--- config.mk ---
export PLATFORM = ihp-sg13g2
export DESIGN_NAME = datapath_param_flat
export DESIGN_NICKNAME = d
export VERILOG_FILES = /design/src/rtl/datapath_param_if.sv /design/src/rtl/datapath_param.sv /design/src/flat_wrapper.sv
export SDC_FILE = /design/constraint.sdc
export NUM_CORES = 2
export LEC_CHECK = 0
export BUFFER_PORTS_ARGS = -buffer_cell sg13g2_buf_2
export CORE_MARGIN = 25
export CORE_UTILIZATION = 60
export CTS_BUF_LIST = sg13g2_buf_2
export DETAILED_ROUTE_END_ITERATION = 12
export PLACE_DENSITY = 0.86
export SLEW_MARGIN = 10
export SYNTH_ARGS = -nofsm -noshare
export SYNTH_HDL_FRONTEND = slang
export SYNTH_SLANG_ARGS = --single-unit
--- constraint.sdc ---
create_clock -name clock -period 56.3 [get_ports clock]
set_input_delay 8.445 -clock clock [delete_from_list [all_inputs] [get_ports clock]]
set_output_delay 8.445 -clock clock [all_outputs]
set_load 0.02 [all_outputs]
--- src/rtl/datapath_param_if.sv ---
// Control, data and status bundle between a sequencer (master) and the
// datapath_param processor datapath (slave).
interface datapath_param_if #(
    parameter int WIDTH = 32,
    parameter int NREGS = 16
);
    localparam int AW = $clog2(NREGS);

    logic [3:0]       bus_src;
    logic [AW-1:0]    rs_addr;
    logic [AW-1:0]    rd_addr;
    logic             rin;
    logic             baout;
    logic             pc_in;
    logic             pc_inc;
    logic             mar_in;
    logic             mdr_in;
    logic             mem_read;
    logic [WIDTH-1:0] mem_data_in;
    logic             hi_in;
    logic             lo_in;
    logic             y_in;
    logic             z_in;
    logic             ip_in;
    logic             op_in;
    logic [3:0]       alu_op;
    logic [WIDTH-1:0] imm;
    logic [WIDTH-1:0] input_unit;
    logic             md_start;
    logic             md_op;
    logic             md_signed;
    logic [WIDTH-1:0] bus;
    logic [WIDTH-1:0] mem_addr;
    logic [WIDTH-1:0] mem_data_out;
    logic [WIDTH-1:0] output_unit;
    logic             md_busy;
    logic             md_done;
    logic             div_by_zero;

    modport master (
        output bus_src, rs_addr, rd_addr, rin, baout, pc_in, pc_inc,
               mar_in, mdr_in, mem_read, mem_data_in, hi_in, lo_in,
               y_in, z_in, ip_in, op_in, alu_op, imm, input_unit,
               md_start, md_op, md_signed,
        input  bus, mem_addr, mem_data_out, output_unit,
               md_busy, md_done, div_by_zero
    );

    modport slave (
        input  bus_src, rs_addr, rd_addr, rin, baout, pc_in, pc_inc,
               mar_in, mdr_in, mem_read, mem_data_in, hi_in, lo_in,
               y_in, z_in, ip_in, op_in, alu_op, imm, input_unit,
               md_start, md_op, md_signed,
        output bus, mem_addr, mem_data_out, output_unit,
               md_busy, md_done, div_by_zero
    );
endinterface

--- src/rtl/datapath_param.sv ---
// Single-bus processor datapath: register file, PC/MAR/MDR, ALU with Y/Z
// staging and an iterative multiply/divide engine writing HI/LO.
module datapath_param #(
    parameter int WIDTH = 32,
    parameter int NREGS = 16
) (
    input  logic              clock,
    input  logic              clear,
    datapath_param_if.slave   dp
);
    localparam int SW = $clog2(WIDTH);

    typedef enum logic [1:0] {
        MD_IDLE,
        MD_RUN,
        MD_FIN
    } md_state_t;

    logic [WIDTH-1:0] regs [NREGS];
    logic [WIDTH-1:0] pc, mar, mdr, hi, lo, y, z, inport, outport;
    logic [WIDTH-1:0] bus, alu_result;
    logic [SW-1:0]    sh;
    logic [SW:0]      inv_sh;

    md_state_t        state, next_state;
    logic             start_ok, start_dbz;
    logic [SW-1:0]    count;
    logic [WIDTH-1:0] acc_hi, acc_lo, mag_a, mag_b, dividend;
    logic [WIDTH-1:0] y_mag, bus_mag;
    logic             op_div, neg_q, neg_r, dbz, done_q, dbz_q;
    logic [WIDTH:0]   mul_sum, div_shift;
    logic [WIDTH-1:0] div_diff;
    logic             div_ge;

    always_comb begin
        bus = '0;
        case (dp.bus_src)
            4'd1:    bus = (dp.baout && dp.rs_addr == '0) ? '0 : regs[dp.rs_addr];
            4'd2:    bus = pc;
            4'd3:    bus = mdr;
            4'd4:    bus = hi;
            4'd5:    bus = lo;
            4'd6:    bus = z;
            4'd7:    bus = inport;
            4'd8:    bus = dp.imm;
            default: bus = '0;
        endcase
    end

    // Rotates combine two opposite shifts; a shift by WIDTH yields zero,
    // so a rotate amount of 0 falls out naturally.
    assign sh     = bus[SW-1:0];
    assign inv_sh = (SW+1)'(WIDTH) - {1'b0, sh};

    always_comb begin
        alu_result = '0;
        case (dp.alu_op)
            4'd0:    alu_result = y + bus;
            4'd1:    alu_result = y - bus;
            4'd2:    alu_result = y & bus;
            4'd3:    alu_result = y | bus;
            4'd4:    alu_result = y >> sh;
            4'd5:    alu_result = $signed(y) >>> sh;
            4'd6:    alu_result = y << sh;
            4'd7:    alu_result = (y >> sh) | (y << inv_sh);
            4'd8:    alu_result = (y << sh) | (y >> inv_sh);
            4'd9:    alu_result = -bus;
            4'd10:   alu_result = ~bus;
            4'd11:   alu_result = bus;
            default: alu_result = '0;
        endcase
    end

    always_ff @(posedge clock or posedge clear) begin
        if (clear) begin
            for (int i = 0; i < NREGS; i++) regs[i] <= '0;
            pc      <= '0;
            mar     <= '0;
            mdr     <= '0;
            y       <= '0;
            z       <= '0;
            inport  <= '0;
            outport <= '0;
        end else begin
            if (dp.rin)    regs[dp.rd_addr] <= bus;
            if (dp.pc_in)  pc <= bus;
            else if (dp.pc_inc) pc <= pc + 1'b1;
            if (dp.mar_in) mar <= bus;
            if (dp.mdr_in) mdr <= dp.mem_read ? dp.mem_data_in : bus;
            if (dp.y_in)   y <= bus;
            if (dp.z_in)   z <= alu_result;
            if (dp.ip_in)  inport <= dp.input_unit;
            if (dp.op_in)  outport <= bus;
        end
    end

    assign y_mag   = (dp.md_signed && y[WIDTH-1])   ? -y   : y;
    assign bus_mag = (dp.md_signed && bus[WIDTH-1]) ? -bus : bus;

    // A zero divisor goes straight to FIN so its result lands one cycle later.
    always_comb begin
        next_state = state;
        start_ok   = 1'b0;
        start_dbz  = 1'b0;
        case (state)
            MD_IDLE: begin
                if (dp.md_start) begin
                    start_ok   = 1'b1;
                    start_dbz  = dp.md_op && (bus == '0);
                    next_state = start_dbz ? MD_FIN : MD_RUN;
                end
            end
            MD_RUN:  if (count == SW'(WIDTH - 1)) next_state = MD_FIN;
            MD_FIN:  next_state = MD_IDLE;
            default: next_state = MD_IDLE;
        endcase
    end

    always_ff @(posedge clock or posedge clear) begin
        if (clear) state <= MD_IDLE;
        else       state <= next_state;
    end

    assign mul_sum   = {1'b0, acc_hi} + {1'b0, mag_a};
    assign div_shift = {acc_hi, acc_lo[WIDTH-1]};
    assign div_ge    = div_shift >= {1'b0, mag_b};
    assign div_diff  = div_shift[WIDTH-1:0] - mag_b;

    // Unsigned shift-add / restoring-divide core on operand magnitudes;
    // signs are reapplied when the result is committed in FIN.
    always_ff @(posedge clock or posedge clear) begin
        if (clear) begin
            count    <= '0;
            acc_hi   <= '0;
            acc_lo   <= '0;
            mag_a    <= '0;
            mag_b    <= '0;
            dividend <= '0;
            op_div   <= 1'b0;
            neg_q    <= 1'b0;
            neg_r    <= 1'b0;
            dbz      <= 1'b0;
            done_q   <= 1'b0;
            dbz_q    <= 1'b0;
        end else begin
            done_q <= (state == MD_FIN);
            dbz_q  <= (state == MD_FIN) && dbz;
            case (state)
                MD_IDLE: begin
                    if (start_ok) begin
                        op_div   <= dp.md_op;
                        dbz      <= start_dbz;
                        neg_q    <= dp.md_signed && (y[WIDTH-1] ^ bus[WIDTH-1]);
                        neg_r    <= dp.md_signed && y[WIDTH-1];
                        mag_a    <= y_mag;
                        mag_b    <= bus_mag;
                        dividend <= y;
                        count    <= '0;
                        acc_hi   <= '0;
                        acc_lo   <= dp.md_op ? y_mag : bus_mag;
                    end
                end
                MD_RUN: begin
                    count <= count + 1'b1;
                    if (op_div) begin
                        acc_hi <= div_ge ? div_diff : div_shift[WIDTH-1:0];
                        acc_lo <= {acc_lo[WIDTH-2:0], div_ge};
                    end else if (acc_lo[0]) begin
                        {acc_hi, acc_lo} <= {mul_sum, acc_lo[WIDTH-1:1]};
                    end else begin
                        {acc_hi, acc_lo} <= {1'b0, acc_hi, acc_lo[WIDTH-1:1]};
                    end
                end
                default: ;
            endcase
        end
    end

    // Engine results own HI/LO from start through the done cycle.
    always_ff @(posedge clock or posedge clear) begin
        if (clear) begin
            hi <= '0;
            lo <= '0;
        end else if (state == MD_FIN) begin
            if (dbz) begin
                hi <= dividend;
                lo <= '1;
            end else if (op_div) begin
                hi <= neg_r ? -acc_hi : acc_hi;
                lo <= neg_q ? -acc_lo : acc_lo;
            end else begin
                {hi, lo} <= neg_q ? -{acc_hi, acc_lo} : {acc_hi, acc_lo};
            end
        end else if (state == MD_IDLE && !done_q) begin
            if (dp.hi_in) hi <= bus;
            if (dp.lo_in) lo <= bus;
        end
    end

    assign dp.bus          = bus;
    assign dp.mem_addr     = mar;
    assign dp.mem_data_out = mdr;
    assign dp.output_unit  = outport;
    assign dp.md_busy      = (state != MD_IDLE);
    assign dp.md_done      = done_q;
    assign dp.div_by_zero  = dbz_q;
endmodule

--- src/flat_wrapper.sv ---
// flat-port wrapper written by rule: the top's interface ports become plain ports
module datapath_param_flat 
#(
    parameter int WIDTH = 32,
    parameter int NREGS = 16
)
  (clock, clear, dp_bus_src, dp_rs_addr, dp_rd_addr, dp_rin, dp_baout, dp_pc_in, dp_pc_inc, dp_mar_in, dp_mdr_in, dp_mem_read, dp_mem_data_in, dp_hi_in, dp_lo_in, dp_y_in, dp_z_in, dp_ip_in, dp_op_in, dp_alu_op, dp_imm, dp_input_unit, dp_md_start, dp_md_op, dp_md_signed, dp_bus, dp_mem_addr, dp_mem_data_out, dp_output_unit, dp_md_busy, dp_md_done, dp_div_by_zero);
  datapath_param_if #(.WIDTH(WIDTH), .NREGS(NREGS)) dp_i ();
  input  logic clock;
  input  logic clear;
  input wire logic [$bits(dp_i.bus_src)-1:0] dp_bus_src;
  input wire logic [$bits(dp_i.rs_addr)-1:0] dp_rs_addr;
  input wire logic [$bits(dp_i.rd_addr)-1:0] dp_rd_addr;
  input wire logic [$bits(dp_i.rin)-1:0] dp_rin;
  input wire logic [$bits(dp_i.baout)-1:0] dp_baout;
  input wire logic [$bits(dp_i.pc_in)-1:0] dp_pc_in;
  input wire logic [$bits(dp_i.pc_inc)-1:0] dp_pc_inc;
  input wire logic [$bits(dp_i.mar_in)-1:0] dp_mar_in;
  input wire logic [$bits(dp_i.mdr_in)-1:0] dp_mdr_in;
  input wire logic [$bits(dp_i.mem_read)-1:0] dp_mem_read;
  input wire logic [$bits(dp_i.mem_data_in)-1:0] dp_mem_data_in;
  input wire logic [$bits(dp_i.hi_in)-1:0] dp_hi_in;
  input wire logic [$bits(dp_i.lo_in)-1:0] dp_lo_in;
  input wire logic [$bits(dp_i.y_in)-1:0] dp_y_in;
  input wire logic [$bits(dp_i.z_in)-1:0] dp_z_in;
  input wire logic [$bits(dp_i.ip_in)-1:0] dp_ip_in;
  input wire logic [$bits(dp_i.op_in)-1:0] dp_op_in;
  input wire logic [$bits(dp_i.alu_op)-1:0] dp_alu_op;
  input wire logic [$bits(dp_i.imm)-1:0] dp_imm;
  input wire logic [$bits(dp_i.input_unit)-1:0] dp_input_unit;
  input wire logic [$bits(dp_i.md_start)-1:0] dp_md_start;
  input wire logic [$bits(dp_i.md_op)-1:0] dp_md_op;
  input wire logic [$bits(dp_i.md_signed)-1:0] dp_md_signed;
  output wire logic [$bits(dp_i.bus)-1:0] dp_bus;
  output wire logic [$bits(dp_i.mem_addr)-1:0] dp_mem_addr;
  output wire logic [$bits(dp_i.mem_data_out)-1:0] dp_mem_data_out;
  output wire logic [$bits(dp_i.output_unit)-1:0] dp_output_unit;
  output wire logic [$bits(dp_i.md_busy)-1:0] dp_md_busy;
  output wire logic [$bits(dp_i.md_done)-1:0] dp_md_done;
  output wire logic [$bits(dp_i.div_by_zero)-1:0] dp_div_by_zero;
  assign dp_i.bus_src = dp_bus_src;
  assign dp_i.rs_addr = dp_rs_addr;
  assign dp_i.rd_addr = dp_rd_addr;
  assign dp_i.rin = dp_rin;
  assign dp_i.baout = dp_baout;
  assign dp_i.pc_in = dp_pc_in;
  assign dp_i.pc_inc = dp_pc_inc;
  assign dp_i.mar_in = dp_mar_in;
  assign dp_i.mdr_in = dp_mdr_in;
  assign dp_i.mem_read = dp_mem_read;
  assign dp_i.mem_data_in = dp_mem_data_in;
  assign dp_i.hi_in = dp_hi_in;
  assign dp_i.lo_in = dp_lo_in;
  assign dp_i.y_in = dp_y_in;
  assign dp_i.z_in = dp_z_in;
  assign dp_i.ip_in = dp_ip_in;
  assign dp_i.op_in = dp_op_in;
  assign dp_i.alu_op = dp_alu_op;
  assign dp_i.imm = dp_imm;
  assign dp_i.input_unit = dp_input_unit;
  assign dp_i.md_start = dp_md_start;
  assign dp_i.md_op = dp_md_op;
  assign dp_i.md_signed = dp_md_signed;
  assign dp_bus = dp_i.bus;
  assign dp_mem_addr = dp_i.mem_addr;
  assign dp_mem_data_out = dp_i.mem_data_out;
  assign dp_output_unit = dp_i.output_unit;
  assign dp_md_busy = dp_i.md_busy;
  assign dp_md_done = dp_i.md_done;
  assign dp_div_by_zero = dp_i.div_by_zero;
  datapath_param #(.WIDTH(WIDTH), .NREGS(NREGS)) u_core (.clock(clock), .clear(clear), .dp(dp_i));
endmodule
==> results.yml <==
sta:
  slew_headroom_pct: 56.0
  slew_violations: 0
  clock_skew_ps: 92.6
  fin_crit_ps: 20210
  hold_slack_ps: 291
  fmaxAchievable_ghz: 0.0495
  final.setup.worst_slack_ps: 36090
  rsz0062_at_grt: "false"
  fin_tns_setup_ps: 0
  setup_viol: 0
  worst_slew_pin_slew_ps: 1100
  finalHoldViolCount: 0
  fin_crit_sh_pct: 35.9
  drv_fanout: 1
clock_tree:
  cts_root_buf: "buf_2"
  insertion_delay_ps: 850
  cts.sinks: 972
  clk_path_buf_depth: 4
  cts_setup_buffers: 0
  cts_buffers: 272
  hold_buffers: 0
  clk_pin_slew_ps: 50
  cts_tree: "done"
  htreeDepth: 5
  ctsResizeCount: 0
critical_path:
  critPathRequiredTime_ps: 47850
  cpMostUsedCell: "buf_1"
  cp.buffers_inverters: 8
  cpPeakStageDelay_ps: 600
  worstPathArrival_ps: 11760
  critical_path_peak_fanout: 8
  crit_start: "dp_rs_addr[0]"
  reg2reg_from: "u_core.z[1]"
  critPathSlowestCell: "nor3_1"
  path_cells: "buf_2, buf_1, buf_1, buf_1, buf_1, mux4_1, mux2_1, nor2_1, nor3_1, nor3_1, buf_1, inv_1, buf_2"
  path_class: "input port to primary output"
  endpoint_kind: "primary output"
  cp-start-kind: "input port"
  cp_top_family: "buffers and inverters"
logic_synthesis:
  ys_warn_count: 1
  ys_ff_latch: 972
  ys.flop_type: "dfrbpq_1"
  syn_inst: 7599
  syn_avg_cell_area_um2: 15.0
  netlist_area_mm2: 0.114
  yosysSeqAreaShare_pct: 41.8
  synth_area_leaders: "dfrbpq_1 (42%), nor2_1 (7.9%), a21oi_1 (7.6%)"
  synth_most_common_cell: "nor2_1"
  synth_top_cell_by_area: "dfrbpq_1"
  syn-num-nets: 7729
  ys_types: 40
  synthTopCellsByCount: "nor2_1 (1234), dfrbpq_1 (972), a21oi_1 (954)"
  synth_top_area_share_pct: 41.8
pwr:
  clkPwrFrac_pct: 11.6
  vdd_drop_max_uv: 479
  leakage_nw: 4990
  seqPwrFrac_pct: 52.0
  combPwrFrac_pct: 36.4
  internal_power_w: 0.00163
  p_sw_w: 0.000880
  power_density_mw_per_mm2: 21.2
  swShare_pct: 35.1
routing:
  vias_per_cell: 7.76
  wl_metal3_um: 134000
  vias: 64492
  avgRoutedWirePerCell_um: 41.0
  wl_metal4_um: 62200
  drc: 0
  wl_metal2_um: 137000
  dr.pass1.iters: 7
  ant_nets: 0
  drt_wl_total_um: 341000
  drt_iter0_drc: 8115
finish:
  layout.nets: 8310
  layout-drive-gt1-share_pct: 7.25
  syn_to_final_growth_pct: 4.06
  final_cell_area_mm2: 0.119
  n_antenna_cell: 0
grt:
  grtUsagemetal4_pct: 6.88
  grt.overflow.total: 0
  antenna_found_initial: 2
  top_usage_layer: "Metal2"
  grtUsageTotal_pct: 17.9
  use_metal3_pct: 25.7
  grt_util_metal2_pct: 40.3
  grt_start_max_net_pins: 17
  grt_pass1_wl_um: 482000
  grt_pass1_vias: 58937
flow_run:
  maxCapViolCount: 0
hold_path:
  hold_path_class: "flop to flop"
  worstHoldStart: "u_core.dividend[29]"
floorplan:
  die_y_um: 486
  core_mm2: 0.188
  tap_cells: 0
  rows: 114
  die-area_mm2: 0.236
  ios: 261
  start_util_pct: 60.8
  die_w_um: 486
placement:
  io_buffers: 260
  dpl_cell_area_mm2: 0.115
  dp_hpwl_um: 277000
  pre_cts_ws_ps: 36180
  gp_congestion: 0.724
status:
  outcome: "complete, but fails checks"
  violations: "fanout limit"
worst min-delay path, cell delays in order (launching register included):
cell and delay, ps:
dfrbpq_1 190, nand2_1 40, o21ai_1 40
cell usage in the layout (no fill, tap or decap), types with 76 or more instances in the layout:
master	netlist	layout
nor2_1	1234	1234
buf_1	789	997
dfrbpq_1	972	972
a21oi_1	954	954
nand2_1	654	654
o21ai_1	647	647
buf_2	75	533
xnor2_1	301	301
inv_1	179	280
mux2_1	269	269
a22oi_1	188	188
a221oi_1	151	151
nand3_1	147	147
mux4_1	136	136
nor3_1	112	112
nand2b_1	104	104
xor2_1	93	93
a21o_1	91	91
and2_1	76	76
metal layers:
| layer | vias to the layer above | part of all wire (%) |
|---|---|---|
| Metal1 | 28064 | - |
| Metal3 | 5833 | 39 |
| Metal4 | 627 | 18 |
| Metal2 | 29968 | 40 |
| Metal5 | - | 2.1 |
metrics by stage:
step | utilization, % | total power (W) | cells
after floorplan | - | 0.00197 | 7599
after global placement | 61.5 | 0.00215 | 7906
after detailed placement | 61.5 | 0.00218 | 7906
after CTS | 63.2 | 0.00245 | 8307
after global routing | 63.2 | 0.00259 | 8307
final | 63.2 | 0.00251 | 8307
logic make-up after synthesis:
group / share of synthesized area, %
XOR/XNOR: 5.02
buffers and inverters: 8.14
AO/OA/AOI/OAI: 17.5
flip-flops: 41.8
multiplexers: 8.83
AND/OR/NAND/NOR: 18.7
flip-flops by register name (all words and copies together) (netlist names), 2 cells and up:
name                    count
u_core.regs               512
u_core.hi                  32
u_core.mag_a               31
u_core.z                   32
u_core.inport              32
u_core.dp.mem_addr         32
u_core.dividend            32
u_core.lo                  32
u_core.count                5
u_core.acc_hi              32
u_core.acc_lo              32
u_core.y                   32
u_core.pc                  32
u_core.dp.mem_data_out     32
u_core.state                2
u_core.dp.output_unit      32
u_core.mag_b               32
path summary, 6_finish.rpt:
check | end | slack [ps] | depth (start not counted)
setup / recovery | dp_bus[25] | 36090 | 13
hold / removal | u_core.dividend[29] | 290 | 2
setup reg to reg | u_core.z[31] | 50370 | 23
hold reg to reg | u_core.dividend[29] | 290 | 2
max in group asynchronous | u_core.acc_lo[28] | 45140 | 15
min in group asynchronous | u_core.regs[178] | 8090 | 2
area by class of cell:
cell class	count	area [µm²]
clock buffers	273	2480
flip-flops and latches	972	47600
clock inverters	128	753
fillers	9183	69000
multi-input cells	5483	57100
inverters	194	1080
repair buffers	1257	9590
power groups by stage:
| stage | combinational (W) | sequential (W) | clock [W] |
|---|---|---|---|
| 3_5_place_dp | 0.000872 | 0.00131 | 0 |
| 4_1_cts | 0.000878 | 0.00130 | 0.000276 |
| 2_1_floorplan | 0.000666 | 0.00131 | 0 |
| 3_3_place_gp | 0.000840 | 0.00131 | 0 |
| 6_report | 0.000914 | 0.00131 | 0.000291 |
| 5_1_grt | 0.000971 | 0.00131 | 0.000308 |
(Power assumes the default switching activity.)
